<file path="src/rtl/muldiv_seq_pkg.sv">
// Shared encodings for the RV32M sequencer: funct3 codes, FSM states and
// two's-complement helpers used by the divide path.
package muldiv_seq_pkg;

  localparam logic [2:0] F3_MUL    = 3'b000;
  localparam logic [2:0] F3_MULH   = 3'b001;
  localparam logic [2:0] F3_MULHSU = 3'b010;
  localparam logic [2:0] F3_MULHU  = 3'b011;
  localparam logic [2:0] F3_DIV    = 3'b100;
  localparam logic [2:0] F3_DIVU   = 3'b101;
  localparam logic [2:0] F3_REM    = 3'b110;
  localparam logic [2:0] F3_REMU   = 3'b111;

  typedef enum logic [2:0] {
    ST_IDLE  = 3'd0,
    ST_MLOAD = 3'd1,
    ST_MWAIT = 3'd2,
    ST_DCHK  = 3'd3,
    ST_DIV   = 3'd4,
    ST_DONE  = 3'd5
  } state_t;

  // Magnitude of v when treated as signed; passthrough for unsigned operands.
  function automatic logic [31:0] mag32(input logic [31:0] v, input logic is_signed);
    return (is_signed && v[31]) ? (~v + 32'd1) : v;
  endfunction

  function automatic logic [31:0] neg32(input logic [31:0] v, input logic en);
    return en ? (~v + 32'd1) : v;
  endfunction

endpackage

</file>
<file path="src/rtl/muldiv_seq_div_unit.sv">
// Unsigned restoring divider, one quotient bit per step. quo/rem present the
// values after the step currently in progress, so the owner can capture the
// final result on the same edge as the last step.
module div_unit
  import muldiv_seq_pkg::*;
#(
  parameter int XLEN = 32
) (
  input  logic            clk,
  input  logic            resetb,
  input  logic            load,
  input  logic            step,
  input  logic [XLEN-1:0] dividend,
  input  logic [XLEN-1:0] divisor,
  output logic [XLEN-1:0] quo,
  output logic [XLEN-1:0] rem
);

  logic [XLEN-1:0] rem_q;
  logic [XLEN-1:0] quo_q;
  logic [XLEN-1:0] dvs_q;
  logic [XLEN:0]   shifted;
  logic [XLEN-1:0] sub;
  logic            fits;

  // The quotient register doubles as the dividend shifter: its MSB feeds the
  // partial remainder while the new quotient bit enters at the LSB.
  always_comb begin
    shifted = {rem_q, quo_q[XLEN-1]};
    fits    = shifted >= {1'b0, dvs_q};
    sub     = shifted[XLEN-1:0] - dvs_q;
    rem     = fits ? sub : shifted[XLEN-1:0];
    quo     = {quo_q[XLEN-2:0], fits};
  end

  always_ff @(posedge clk or negedge resetb) begin
    if (!resetb) begin
      rem_q <= '0;
      quo_q <= '0;
      dvs_q <= '0;
    end else if (load) begin
      rem_q <= '0;
      quo_q <= dividend;
      dvs_q <= divisor;
    end else if (step) begin
      rem_q <= rem;
      quo_q <= quo;
    end
  end

endmodule

</file>
<file path="src/rtl/muldiv_seq.sv">
// RV32M sequencer: steers MUL* to the external shift-add multiplier and runs
// DIV*/REM* on the internal restoring divider, presenting busy/done/result.
module muldiv_seq
  import muldiv_seq_pkg::*;
#(
  parameter int XLEN      = 32,
  parameter bit DIV_EARLY = 1'b1
) (
  input  logic            clk,
  input  logic            resetb,
  input  logic            start,
  input  logic [2:0]      funct3,
  input  logic [XLEN-1:0] rs1,
  input  logic [XLEN-1:0] rs2,
  output logic            busy,
  output logic            done,
  output logic [XLEN-1:0] result,
  output logic [XLEN-1:0] mul_a,
  output logic [XLEN-1:0] mul_b,
  output logic            mul_ua,
  output logic            mul_ub,
  output logic            mul_hm,
  output logic            mul_load,
  input  logic            mul_busy,
  input  logic [XLEN-1:0] mul_out,
  output logic [2:0]      fsm_state
);

  // Handshake: start is sampled only in IDLE or DONE (the accept edge); busy
  // rises combinationally in that same cycle and stays high until DONE; done
  // pulses for one cycle while result holds the new value.

  state_t          state;
  state_t          state_nxt;
  logic [2:0]      f3_q;
  logic [XLEN-1:0] rs1_q;
  logic [XLEN-1:0] rs2_q;
  logic [XLEN-1:0] result_q;
  logic [5:0]      count;

  logic            accept;
  logic            is_signed;
  logic            want_rem;
  logic            div_zero;
  logic            overflow;
  logic            early;
  logic            neg_q;
  logic            neg_r;
  logic            last_iter;
  logic [XLEN-1:0] dvd_mag;
  logic [XLEN-1:0] dvs_mag;
  logic [XLEN-1:0] quo;
  logic [XLEN-1:0] rem;
  logic [XLEN-1:0] special_res;
  logic [XLEN-1:0] div_res;

  assign accept = start && (state == ST_IDLE || state == ST_DONE);

  // Divide decode works on the latched operands, stable from DCHK onward.
  always_comb begin
    is_signed   = ~f3_q[0];
    want_rem    = f3_q[1];
    div_zero    = (rs2_q == '0);
    overflow    = is_signed && (rs1_q == 32'h8000_0000) && (rs2_q == 32'hFFFF_FFFF);
    early       = DIV_EARLY && (div_zero || overflow);
    neg_q       = is_signed && (rs1_q[XLEN-1] ^ rs2_q[XLEN-1]) && !div_zero;
    neg_r       = is_signed && rs1_q[XLEN-1];
    dvd_mag     = mag32(rs1_q, is_signed);
    dvs_mag     = mag32(rs2_q, is_signed);
    last_iter   = (count == 6'd31);
    special_res = want_rem ? (div_zero ? rs1_q : '0)
                           : (div_zero ? 32'hFFFF_FFFF : 32'h8000_0000);
    div_res     = want_rem ? neg32(rem, neg_r) : neg32(quo, neg_q);
  end

  div_unit #(.XLEN(XLEN)) u_div (
    .clk      (clk),
    .resetb   (resetb),
    .load     (state == ST_DCHK),
    .step     (state == ST_DIV),
    .dividend (dvd_mag),
    .divisor  (dvs_mag),
    .quo      (quo),
    .rem      (rem)
  );

  always_ff @(posedge clk or negedge resetb) begin
    if (!resetb) state <= ST_IDLE;
    else         state <= state_nxt;
  end

  always_comb begin
    state_nxt = state;
    unique case (state)
      ST_IDLE:  if (accept) state_nxt = funct3[2] ? ST_DCHK : ST_MLOAD;
      ST_MLOAD: state_nxt = mul_busy ? ST_MWAIT : ST_DONE;
      ST_MWAIT: if (!mul_busy) state_nxt = ST_DONE;
      ST_DCHK:  state_nxt = early ? ST_DONE : ST_DIV;
      ST_DIV:   if (last_iter) state_nxt = ST_DONE;
      ST_DONE:  state_nxt = accept ? (funct3[2] ? ST_DCHK : ST_MLOAD) : ST_IDLE;
      default:  state_nxt = ST_IDLE;
    endcase
  end

  always_comb begin
    busy     = accept || (state != ST_IDLE && state != ST_DONE);
    done     = (state == ST_DONE);
    mul_load = (state == ST_MLOAD);
  end

  always_ff @(posedge clk or negedge resetb) begin
    if (!resetb) begin
      f3_q  <= '0;
      rs1_q <= '0;
      rs2_q <= '0;
    end else if (accept) begin
      f3_q  <= funct3;
      rs1_q <= rs1;
      rs2_q <= rs2;
    end
  end

  always_ff @(posedge clk or negedge resetb) begin
    if (!resetb) begin
      count <= '0;
    end else if (state == ST_DCHK) begin
      count <= '0;
    end else if (state == ST_DIV) begin
      count <= count + 6'd1;
    end
  end

  // result only moves on the edge that enters DONE.
  always_ff @(posedge clk or negedge resetb) begin
    if (!resetb) begin
      result_q <= '0;
    end else begin
      unique case (state)
        ST_MLOAD, ST_MWAIT: if (!mul_busy) result_q <= mul_out;
        ST_DCHK:            if (early) result_q <= special_res;
        ST_DIV:             if (last_iter) result_q <= div_res;
        default:            result_q <= result_q;
      endcase
    end
  end

  assign result    = result_q;
  assign mul_a     = rs2_q;
  assign mul_b     = rs1_q;
  assign mul_ua    = (f3_q == F3_MULHSU) || (f3_q == F3_MULHU);
  assign mul_ub    = (f3_q == F3_MULHU);
  assign mul_hm    = (f3_q == F3_MULH) || (f3_q == F3_MULHSU) || (f3_q == F3_MULHU);
  assign fsm_state = state;

endmodule

</file>
<file path="config.mk">
export PLATFORM = ihp-sg13g2
export DESIGN_NAME = muldiv_seq
export DESIGN_NICKNAME = d
export VERILOG_FILES = /design/src/rtl/muldiv_seq_pkg.sv /design/src/rtl/muldiv_seq_div_unit.sv /design/src/rtl/muldiv_seq.sv
export SDC_FILE = /design/constraint.sdc
export NUM_CORES = 1
export LEC_CHECK = 0
export BUFFER_PORTS_ARGS = -buffer_cell sg13g2_buf_2
export CAP_MARGIN = 25
export CORE_MARGIN = 22
export CORE_UTILIZATION = 35
export CTS_CLUSTER_SIZE = 6
export DETAILED_ROUTE_END_ITERATION = 8
export GPL_TIMING_DRIVEN = 1
export PLACE_DENSITY = 0.5
export SYNTH_ARGS = -nofsm -noshare
export SYNTH_HDL_FRONTEND = slang
export SYNTH_SLANG_ARGS = --single-unit
</file>
<file path="constraint.sdc">
create_clock -name clk -period 3.35 [get_ports clk]
set_clock_uncertainty 0.1 [all_clocks]
set_input_delay 0.67 -clock clk [delete_from_list [all_inputs] [get_ports clk]]
set_output_delay 0.67 -clock clk [all_outputs]
set_load 0.01 [all_outputs]
</file>
# Word level (Yosys, flattened, before mapping)
# Cells that the tools add are included.
# classes
n_mux	27
addsub	6
reduce_logical	23
magnitude_cmp	1
n_bitwise	6
n_eq_ne	17
# ops
op	count
$mux 32	15
$add 32x1->32 const B	4
$not 32->32	4
$pmux 32 s3	1
$eq 32x32->1 const B	2
$ge 33x32->1	1
$logic_not 32->1	1
$sub 32x32->32	1
$mux 31	1
$pmux 3 s6	1
$eq 3x2->1 const B	4
$mux 3	4
$mux 6	2
$ne 2x2->1 const B	5
$logic_and 1x1->1	8
$add 6x1->6 const B	1
$eq 3x1->1 const B	2
$eq 3x3->1 const B	2
$eq 6x5->1 const B	1
$logic_or 1x1->1	6
$reduce_bool 3->1	2
$mux 2	2
$reduce_and 4->1	1
$logic_not 3->1	1
other kinds (8)	8
# totals
out_inout_bits	105
elab_cells	89
regBits	204
in_bits	103

# Longest topological paths before layout
# Gate-level depths: netlist of the first run.
# logic_depth
word_depth	8
ltp_mapped	24
ltp_nobuf	15

# By module
# From an unflattened synthesis of the first run, not the netlist that was laid out.
# hier_totals
hier_cells	1791
area_unflattened_um2	26509.1
# by_module_without_submodules
module	area_per_inst_um2	cells_per_inst	instances	seq_area_each_um2
muldiv_seq	14752.0	998	1	5290.8
div_unit	11757.2	793	1	4702.9

# Worst setup path before layout of the first run
# No wires, ideal clock.
# synth_timing
kind	flip-flop to flip-flop
from	register u_div.rem_q[6]
to	register result_q[30] (netlist: result[30])
t_arrival_ns	2.786
path_buffers	7
path_stages_with_launch	23
required_time_ns	3.112
setup_ns	0.138
synth_period_minus_slack_ns	3.024
path_slack_ns	0.326
path_cell_list	dfrbpq_1 > buf_8 > nor2b_2 > buf_8 > nor4_2 > and3_1 > buf_2 > a21o_2 > a221oi_1 > a221oi_1 > buf_4 > mux2_2 > nand3_1 > buf_4 > nor4_2 > nand4_1 > buf_4 > or4_1 > or4_1 > buf_4 > nor2_1 > mux2_1 > nor4_1
# synth_via
elab_chain_cells	8
elab_cells_between_ends	12
classes_between	3 x add/sub; 1 x order compare; 6 x mux; 2 x bitwise
# synth_rtl
item	line_no	rtl
start: declaration	muldiv_seq_div_unit.sv:19	logic [XLEN-1:0] rem_q;
start signal: assignment	muldiv_seq_div_unit.sv:46	rem_q <= rem;
$sub 32x32->32 / $ge 33x32->1 (equally long branches)	muldiv_seq_div_unit.sv:31, muldiv_seq_div_unit.sv:30	
$mux 32	muldiv_seq_div_unit.sv:32	rem = fits ? sub : shifted[XLEN-1:0];
$not 32->32	muldiv_seq_pkg.sv:29	return en ? (~v + 32'd1) : v;
$add 32x1->32	muldiv_seq_pkg.sv:29	
$mux 32	muldiv_seq_pkg.sv:29	
$mux 32 (*)	muldiv_seq.sv:73	div_res = want_rem ? neg32(rem, neg_r) : neg32(quo, neg_q);
$mux 32 (*)	muldiv_seq.sv:141	ST_DIV: if (last_iter) result_q <= div_res;
$pmux 32 s3 (*)	muldiv_seq.sv:138	unique case (state)
end signal: assignment	muldiv_seq.sv:139	ST_MLOAD, ST_MWAIT: if (!mul_busy) result_q <= mul_out;
end signal: assignment	muldiv_seq.sv:141	
end signal: assignment	muldiv_seq.sv:142	default: result_q <= result_q;
end: declaration	muldiv_seq.sv:38	logic [XLEN-1:0] result_q;
# Every way passes the cells marked *; elsewhere a longest branch is shown, timed or not. The select of a mux whose other input is x is not followed.
# A chain may end at the register's enable or synchronous reset.

# Final worst setup path of the first run
# layout_timing
from	register u_div.rem_q[0]
to	register result_q[28] (netlist: result[28])
# Same word-level chain as after synthesis.

==> results of run 1 <==
-- Yosys cell counts, types with 45 or more instances --
cell type,n
a21oi_1,129
buf_1,184
buf_2,45
dfrbpq_1,204
inv_1,86
mux2_1,68
nand2_1,253
nand2b_1,52
nand3_1,61
nor2_1,144
nor3_1,45
o21ai_1,248
xnor2_1,107
xor2_1,69
-- cells by family after synthesis --
kind of cell,count (synthesis)
AO/OA/AOI/OAI,459
AND/OR/NAND/NOR,762
multiplexers,69
flip-flops,204
buffers and inverters,350
XOR/XNOR,176
-- area by class of cell --
| type | instances | share of cell area (%) |
|---|---|---|
| Multi-Input combinational cell | 1466 | 47.4 |
| Sequential cell | 204 | 31.6 |
| Timing Repair Buffer | 480 | 12.5 |
| Inverter | 86 | 1.48 |
| Clock buffer | 49 | 7.01 |
-- state kept, by name (all words and copies together), names as in the netlist --
| name | flops |
|---|---|
| mul_a | 32 |
| mul_b | 32 |
| result | 32 |
| u_div.dvs_q | 32 |
| u_div.quo_q | 32 |
| u_div.rem_q | 32 |
| count | 6 |
| f3_q | 3 |
| fsm_state | 3 |
-- stage by stage --
step	utilization, %	area, sq um	TNS (ns)
6_report	40.3	31700	0
5_1_grt	40.3	31700	-0.194
4_1_cts	40.0	31500	0
3_5_place_dp	37.2	29300	-0.0505
3_3_place_gp	37.2	29300	0
2_1_floorplan	-	27800	0
-- worst max-delay path: stages (launching register included) --
cell	delay (ns)
dfrbpq_1	0.18
nand2b_1	0.13
a21o_1	0.17
a21o_2	0.18
a21o_2	0.15
a221oi_1	0.15
buf_2	0.13
buf_1	0.09
buf_1	0.09
a21oi_1	0.12
nand2b_1	0.13
a21oi_1	0.14
mux2_1	0.19
nor4_1	0.21
buf_1	0.14
nand3_1	0.09
or4_1	0.25
buf_1	0.12
nand2_1	0.06
mux2_1	0.16
o21ai_1	0.08
-- metal layers --
metal   wire length (microns)  up-vias  GRT usage (%)
Metal1                      -     7450              -
Metal2                  35400     6897           20.2
Metal3                  38000      332           16.6
Metal4                   2180        5         0.0963
Metal5                     54        -              0
-- worst max-delay path by stage --
| stage | to | slack, ns | cells after the start |
|---|---|---|---|
| 6_report | result[28]$_DFFE_PN0P_ | 0.17 | 20 |
| 5_1_grt | result[27]$_DFFE_PN0P_ | -0.05 | 19 |
| 4_1_cts | result[21]$_DFFE_PN0P_ | 0.09 | 18 |
| 3_5_place_dp | result[2]$_DFFE_PN0P_ | -0.01 | 16 |
| 3_3_place_gp | result[14]$_DFFE_PN0P_ | 0.03 | 16 |
| 2_1_floorplan | result[30]$_DFFE_PN0P_ | 0.33 | 22 |
-- what timing repair did --
| item | 4_1_cts | 5_1_grt |
|---|---|---|
| pin swaps | 1 | 20 |
| endpoints found under the setup margin | 10 | 32 |
| gates resized for setup | 0 | 20 |
| setup buffers | 1 | 17 |
==> results.json, run 1 <==
{
  "status": "completed",
  "cts-buffers-inserted": 43,
  "cts_tree": "built",
  "worstMarginPinSlew_ns": 0.461,
  "die_area_sq_um": 106000,
  "num_antenna_cells": 0,
  "setup_viol": 0,
  "required_ns": 3.38,
  "synth_mux_area_share_pct": 4.51,
  "fin_hold_ws_ns": 0.199,
  "cp-start-kind": "register",
  "min_to": "u_div.rem_q[31]$_DFFE_PN0P_",
  "worstHoldPathCells": 2,
  "yosysTopAreaCellShare_pct": 36.0,
  "grt_antenna_before_repair": 0,
  "min-delay-path-class": "reg -> reg",
  "reg2reg_depth": 20,
  "reg2reg_slack_ns": 0.17,
  "initialDrtViolationCount": 653,
  "clock_latency_ns": 0.27,
  "grt_pass1_vias": 15000,
  "final_common_cell": "buf_1",
  "ys_types": 38,
  "die_h_microns": 326,
  "num_vias": 14700,
  "final_cells": 2285,
  "synth_comb_area_leader": "simple AND/OR/NAND/NOR gates",
  "synth_xor_area_share_pct": 9.19,
  "dr.pass1.iters": 5,
  "drv_slew": 0,
  "drv_fanout": 0,
  "rsz0062_at_grt": "true",
  "htree_levels": 3,
  "avgSynthCellArea_sq_um": 13.8,
  "layout-drive-gt1-share_pct": 13.5,
  "reg2reg_to": "result[28]$_DFFE_PN0P_",
  "crit_path_start": "u_div.rem_q[0]$_DFFE_PN0P_",
  "synth_area_leaders": "dfrbpq_1 36%, o21ai_1 8.1%, nand2_1 6.6%, xnor2_1 5.6%, buf_1 4.8%",
  "ios": 208,
  "syn_to_final_growth_pct": 14.1,
  "synth_nets": 2123,
  "clock.fmax_mhz": 315,
  "grt_overflow": 0,
  "nWellTaps": 0,
  "cap_viol_max_count": 0,
  "place_inst": 2218,
  "ys_ff_latch": 204,
  "clock_path_buffers": 3,
  "initial_utilization_pct": 35.3,
  "num-nets-final": 2384,
  "synth_simple_gate_area_share_pct": 24.0,
  "rows": 74,
  "dp_slack_ns": -0.0132,
  "syn_inst": 2020,
  "worst-path-max-fanout": 4,
  "cp-end-kind": "register",
  "cts_sinks": 204,
  "grt_usage_pct": 9.13,
  "postCtsHoldBufs": 0,
  "clk_pin_slew_ns": 0.03,
  "synth_largest_area_cell": "dfrbpq_1",
  "worstHoldStart": "u_div.rem_q[31]$_DFFE_PN0P_",
  "regArea_sq_um": 10000,
  "hold_viol": 0,
  "totalWireLength_microns": 75600,
  "min_period_ns": 3.18,
  "grt_pass1_wl_microns": 111000,
  "multiInputGateArea_sq_um": 15000,
  "vias_per_cell": 6.43,
  "timing.final.ws_setup_ns": 0.174,
  "reg2reg_from": "u_div.rem_q[0]$_DFFE_PN0P_",
  "core_sq_um": 78700,
  "finalCritPeriodShare_pct": 94.8,
  "die_w_microns": 326,
  "drc_errors": 0,
  "port_buffers": 207,
  "fillers": 5051,
  "wire_per_inst_microns": 33.1,
  "arrival_ns": 3.21,
  "ys.flop_type": "dfrbpq_1",
  "synth_warnings": 1,
  "yosysSeqAreaShare_pct": 36.0,
  "netlist_area_sq_um": 27800,
  "grt_max_degree": 9,
  "ant_nets": 0,
  "relSlewSlack_pct": 81.6,
  "layout_common_cells": "255 x buf_1, 253 x nand2_1, 248 x o21ai_1, 217 x buf_2, 197 x dfrbpq_1",
  "finalWeightedCongestion": 0.557,
  "synth_compound_area_share_pct": 16.2,
  "cts_root_buf": "buf_16",
  "path_class": "reg -> reg",
  "place_hpwl_microns": 62800
}
Power of run 1 is not shown: default switching activity piles up to over one toggle a cycle in this logic, so the estimate is an artifact.
==> run 2: changes to the inputs <==
--- a/config.mk
+++ b/config.mk
@@ -5,6 +5,7 @@
 export SDC_FILE = /design/constraint.sdc
 export NUM_CORES = 1
 export LEC_CHECK = 0
+export ABC_AREA = 1
 export BUFFER_PORTS_ARGS = -buffer_cell sg13g2_buf_2
 export CAP_MARGIN = 25
 export CORE_MARGIN = 22
==> run 2 against run 1 <==
Compared with the run above: critical path depth increased by 28; worst setup slack got worse by 0.98 ns; area after synthesis decreased by 12%; count of clock-buffer cells in the layout increased by 3; die area decreased by 10%; sequential share of layout area decreased by 0.28 points; flip-flop and latch count unchanged; highest routed layer unchanged; synthesized cell count decreased by 9.7%; first-iteration DRC count decreased by 13%; core utilization increased by 6.0 points; non-clock buffer count increased by 265; worst hold slack got worse by 0.016 ns; the flow now finishes with violations (setup timing).
==> results.json, run 2 <==
{
  "cp-end-kind": "register",
  "dr.pass1.iters": 5,
  "die_w_microns": 309,
  "yosysSeqAreaShare_pct": 40.8,
  "fillers": 4362,
  "drv_fanout": 0,
  "ys_ff_latch": 204,
  "place_hpwl_microns": 55500,
  "cap_viol_max_count": 0,
  "min_period_ns": 4.16,
  "cp-start-kind": "register",
  "metal3WireLength_microns": 31200,
  "final_util_pct": 46.3,
  "arrival_ns": 4.26,
  "crit_top_cell": "buf_1",
  "vdd_drop_max_uv": 18600,
  "clock_latency_ns": 0.33,
  "ys.flop_type": "dfrbpq_1",
  "syn_to_final_growth_pct": 30.4,
  "postCtsHoldBufs": 0,
  "hold_viol": 0,
  "dp_slack_ns": -1.07,
  "placed_area_sq_um": 28900,
  "leakage_nw": 2470,
  "relSlewSlack_pct": 79.2,
  "htree_levels": 3,
  "wl_metal4_microns": 1650,
  "worstHoldStart": "result[5]$_DFFE_PN0P_",
  "grt_antenna_before_repair": 0,
  "wire_per_inst_microns": 27.3,
  "drc_errors": 0,
  "final_cell_area_sq_um": 32000,
  "die_h_microns": 309,
  "status": "complete, but fails checks",
  "port_buffers": 207,
  "power.density_nw_per_um2": 522,
  "violations": "setup timing",
  "rsz0062_at_grt": "true",
  "ios": 208,
  "layout-drive-gt1-share_pct": 18.3,
  "grt_max_degree": 9,
  "ant_nets": 0,
  "num_vias": 14200,
  "cp_slowest_cell": "or2_2",
  "wl_metal2_microns": 35400,
  "required_ns": 3.45,
  "clk_pin_slew_ns": 0.02,
  "drv_slew": 0,
  "cts_tree": "built",
  "totalWireLength_microns": 68300,
  "die_area_sq_um": 95200,
  "syn_inst": 1825,
  "cts_root_buf": "buf_8",
  "layout_common_cells": "495 x buf_1, 235 x o21ai_1, 226 x buf_2, 202 x nand2_1, 202 x dfrbpq_1",
  "crit_path_start": "mul_b[0]$_DFFE_PN0P_",
  "final_cells": 2500,
  "synth_area_leaders": "dfrbpq_1 41%, o21ai_1 8.7%, a21oi_1 7.0%, nand2_1 6.4%, nor2_1 5.7%",
  "initial_utilization_pct": 35.5,
  "path_class": "reg -> reg",
  "clock_path_buffers": 3,
  "cpPeakStageDelay_ns": 0.19,
  "yosysMostFrequentCell": "o21ai_1",
  "min-delay-path-class": "reg -> reg",
  "num_antenna_cells": 0,
  "clock.fmax_mhz": 240,
  "worstMarginPinSlew_ns": 0.522,
  "synth_warnings": 1,
  "synth_commonest_cells": "235 x o21ai_1, 216 x nand2_1, 204 x dfrbpq_1, 197 x inv_1, 194 x nor2_1",
  "core_sq_um": 69000,
  "grt_pass1_wl_microns": 101000,
  "vias_per_cell": 5.68,
  "avgSynthCellArea_sq_um": 13.4,
  "yosysTopAreaCellShare_pct": 40.8,
  "regArea_sq_um": 10000,
  "finalCritPeriodShare_pct": 124,
  "final_common_cell": "buf_1",
  "reg2reg_from": "mul_b[0]$_DFFE_PN0P_",
  "synth_nets": 1928,
  "cts-buffers-inserted": 43,
  "place_inst": 2375,
  "multiInputGateArea_sq_um": 12400,
  "ys_types": 36,
  "netlist_area_sq_um": 24500,
  "grt_usage_pct": 9.22,
  "cts_sinks": 204,
  "rows": 69,
  "num-nets-final": 2596,
  "grt_pass1_vias": 14500,
  "timing.final.ws_setup_ns": -0.810,
  "synth_largest_area_cell": "dfrbpq_1",
  "setup_viol": 38,
  "grt_overflow": 0,
  "initialDrtViolationCount": 571,
  "worst-path-max-fanout": 2,
  "nWellTaps": 0,
  "finalWeightedCongestion": 0.530
}
run 2: cell types whose count changed in the layout (fill, tap and decap cells not counted), moves of 21 or more:
| cell | previous run | this run |
|---|---|---|
| buf_1 | 255 | 495 |
| inv_1 | 85 | 187 |
| nand2_2 | 1 | 60 |
| xor2_1 | 69 | 17 |
| a21oi_1 | 128 | 179 |
| nand2_1 | 253 | 202 |
| mux2_1 | 68 | 19 |
| nor2_1 | 144 | 186 |
| and2_1 | 36 | 3 |
| nand4_1 | 39 | 8 |
| nor3_1 | 45 | 16 |
| inv_2 | 1 | 25 |
| xnor2_1 | 107 | 83 |
| nor2_2 | 1 | 22 |
run 2: critical path, delay by kind of cell, from the launching register on:
family / cells / cell delay (ns)
DFF: 1 / 0.18
xor gates and xnor gates: 1 / 0.10
buffers and inverters: 28 / 1.77
and+or+nand+nor: 17 / 1.74
AOI/OAI and AO/OA: 2 / 0.17
run 2: worst paths after layout:
kind	end	depth (start not counted)	slack [ns]
setup reg to reg	u_div.quo_q[23]$_DFFE_PN0P_	48	-0.81
min in group asynchronous	count[5]$_DFFE_PN0P_	1	0.53
hold / removal	result[5]$_DFFE_PN0P_	2	0.18
max in group asynchronous	u_div.dvs_q[22]$_DFFE_PN0P_	5	1.76
setup / recovery	u_div.quo_q[23]$_DFFE_PN0P_	48	-0.81
hold reg to reg	result[5]$_DFFE_PN0P_	2	0.18
run 2: report_power, final:
part	internal [mW]	switching [mW]
combinational	3.57	4.79
sequential	4.88	0.601
clock	1.93	0.895
run 2: metal layers:
metal	track usage, %	part of all wire, %	up-vias
Metal1	-	-	7499
Metal2	21.9	52	6424
Metal3	15.5	46	261
Metal4	0.140	2.4	4
Metal5	0	0.091	-
run 2: final cells by class:
type	instances	area share, %
clock buffers	52	6.41
inverters	216	3.89
multi-input cells	1283	38.7
flip-flops and latches	204	31.3
repair buffers	745	19.7
run 2: cell families after synthesis:
kind of cell              Yosys count  synth area share, %
muxes                              19                 1.41
xor gates and xnor gates          100                 5.92
AOI/OAI and AO/OA                 488                 19.1
DFF                               204                 40.8
buffers and inverters             338                 9.45
and+or+nand+nor                   676                 23.4
run 2: what timing repair did:
action / CTS / global route
setup buffers: 3 / 72
endpoints found under the setup margin: 36 / 49
pin swaps: 12 / 39
cloned: 0 / 0
resized for setup: 12 / 68
run 2: metrics by stage:
| step | total power, mW | hold WS [ns] | setup TNS (ns) |
|---|---|---|---|
| finish | 16.7 | 0.183 | -19.90 |
| global route | 17.9 | 0.199 | -35.22 |
| CTS | 16.3 | 0.184 | -19.63 |
| detailed placement | 13.4 | 0.177 | -28.58 |
| global placement | 13.4 | 0.176 | -25.73 |
| floorplan | 10.3 | 0.165 | -1.87 |
Note: power is estimated with default switching activity, not from simulation.
==> run 3: changes to the inputs <==
--- a/config.mk
+++ b/config.mk
@@ -13,7 +13,6 @@
 export CTS_CLUSTER_SIZE = 6
 export DETAILED_ROUTE_END_ITERATION = 8
 export GPL_TIMING_DRIVEN = 1
-export PLACE_DENSITY = 0.5
 export SYNTH_ARGS = -nofsm -noshare
 export SYNTH_HDL_FRONTEND = slang
 export SYNTH_SLANG_ARGS = --single-unit
==> run 3 against run 2 <==
Compared with the run above: first-iteration DRC count up 41%; highest routed layer unchanged; critical endpoint is now u_div.quo_q[21]$_DFFE_PN0P_; critical path type unchanged; sequential power up 0.7%; global-route usage about the same; routed wire length rose by 0.34%; register-to-register slack got worse by 0.16 ns; via count increased by 3.4%; non-clock buffer count is 17 lower; the run still ends with setup timing unresolved; clock power is essentially flat; largest cell class unchanged; core utilization is 0.27 points lower; count of clock-buffer cells in the layout rose by 1.
==> results.json, run 3 (same netlist as run 2, synthesis figures left out) <==
{
  "nWellTaps": 0,
  "core_sq_um": 69000,
  "crit_path_start": "mul_b[2]$_DFFE_PN0P_",
  "initial_utilization_pct": 35.5,
  "num_antenna_cells": 0,
  "die_area_sq_um": 95200,
  "clock_latency_ns": 0.31,
  "htree_levels": 3,
  "arrival_ns": 4.41,
  "final_cells": 2484,
  "final_util_pct": 46.1,
  "worst-path-max-fanout": 2,
  "die_h_microns": 309,
  "drv_slew": 0,
  "wl_metal4_microns": 3730,
  "rows": 69,
  "layout_common_cells": "479 x buf_1, 235 x o21ai_1, 226 x buf_2, 206 x nand2_1, 199 x dfrbpq_1",
  "final_common_cell": "buf_1",
  "drc_errors": 0,
  "grt_overflow": 0,
  "leakage_nw": 2520,
  "placed_area_sq_um": 28800,
  "place_inst": 2359,
  "crit_top_cell": "buf_1",
  "required_ns": 3.43,
  "die_w_microns": 309,
  "cpPeakStageDelay_ns": 0.19,
  "reg2reg_depth": 47,
  "power.density_nw_per_um2": 525,
  "fin_hold_ws_ns": 0.184,
  "layout-drive-gt1-share_pct": 17.9,
  "wire_per_inst_microns": 27.6,
  "cp-start-kind": "register",
  "grt_antenna_before_repair": 0,
  "grt_pass1_vias": 14600,
  "reg2reg_to": "u_div.quo_q[21]$_DFFE_PN0P_",
  "min-delay-path-class": "reg -> reg",
  "num_vias": 14700,
  "clock_path_buffers": 3,
  "cts_tree": "built",
  "relSlewSlack_pct": 80.9,
  "vdd_drop_max_uv": 11300,
  "path_class": "reg -> reg",
  "worstMarginPinSlew_ns": 0.479,
  "timing.final.ws_setup_ns": -0.974,
  "final_cell_area_sq_um": 31800,
  "finalCritPeriodShare_pct": 129,
  "reg2reg_from": "mul_b[2]$_DFFE_PN0P_",
  "worstHoldStart": "result[13]$_DFFE_PN0P_",
  "drv_fanout": 0,
  "cp_slowest_cell": "or2_2",
  "cap_viol_max_count": 0,
  "metal3WireLength_microns": 30300,
  "cts_sinks": 204,
  "cts-buffers-inserted": 43,
  "place_hpwl_microns": 54600,
  "initialDrtViolationCount": 805,
  "grt_max_degree": 9,
  "syn_to_final_growth_pct": 29.6,
  "ant_nets": 0,
  "min_period_ns": 4.32,
  "totalWireLength_microns": 68600,
  "critical_path.endpoint": "u_div.quo_q[21]$_DFFE_PN0P_",
  "vias_per_cell": 5.91,
  "cp-end-kind": "register",
  "status": "complete, but fails checks",
  "reg2reg_slack_ns": -0.97,
  "clock.fmax_mhz": 231,
  "cts_root_buf": "buf_8",
  "clk_pin_slew_ns": 0.02,
  "num-nets-final": 2579,
  "grt_pass1_wl_microns": 102000,
  "finalSetupTns_ns": -27.85,
  "setup_viol": 40,
  "ios": 208,
  "rsz0062_at_grt": "true",
  "violations": "setup timing",
  "port_buffers": 207,
  "wl_metal2_microns": 34500,
  "dr.pass1.iters": 5,
  "grt_usage_pct": 9.17,
  "finalWeightedCongestion": 0.540,
  "hold_viol": 0
}
==> run 3: worst min path at each step <==
stage                                   to  depth (start not counted)
floorplan             count[2]$_DFFE_PN0P_                          2
global placement      count[2]$_DFFE_PN0P_                          2
detailed placement  result[13]$_DFFE_PN0P_                          2
CTS                 result[13]$_DFFE_PN0P_                          2
global route          count[2]$_DFFE_PN0P_                          2
finish              result[13]$_DFFE_PN0P_                          2
==> run 3: per-layer routing <==
metal | vias to the layer above | share of wire (%) | GRT usage [%]
Metal1 | 7474 | - | -
Metal3 | 499 | 44 | 14.7
Metal2 | 6695 | 50 | 22.1
Metal5 | - | 0.069 | 0
Metal4 | 7 | 5.4 | 0.680
==> run 3: final cells by class <==
| type | instances | area [sq um] |
|---|---|---|
| Fill cell | 4208 | 37200 |
| Clock buffer | 53 | 2060 |
| Sequential cell | 204 | 10000 |
| Inverter | 216 | 1240 |
| Timing Repair Buffer | 728 | 6170 |
| Multi-Input combinational cell | 1283 | 12300 |
==> run 3: power breakdown <==
group | internal (mW) | switching (mW) | total, mW
logic | 3.51 | 4.81 | 8.32
clock network | 1.93 | 0.885 | 2.82
registers | 4.88 | 0.639 | 5.52
==> run 3: stage by stage <==
| stage | setup WS [ns] | power [mW] |
|---|---|---|
| floorplan | -0.232 | 10.3 |
| global placement | -0.729 | 13.2 |
| detailed placement | -0.911 | 13.4 |
| CTS | -0.736 | 16.3 |
| global route | -1.17 | 17.7 |
| finish | -0.974 | 16.7 |
==> run 3: what timing repair did <==
item	CTS	global route
hold buffers	0	0
resized for setup	18	48
pin swaps	16	39
setup buffers	39	42
endpoints found under the setup margin	35	42
==> run 3: critical path: cells and delay by family (launching register included) <==
family	cells	cell delay, ns
AO/OA/AOI/OAI	3	0.23
XOR/XNOR	1	0.11
buffers and inverters	29	2.00
flip-flops	1	0.18
AND/OR/NAND/NOR	14	1.55
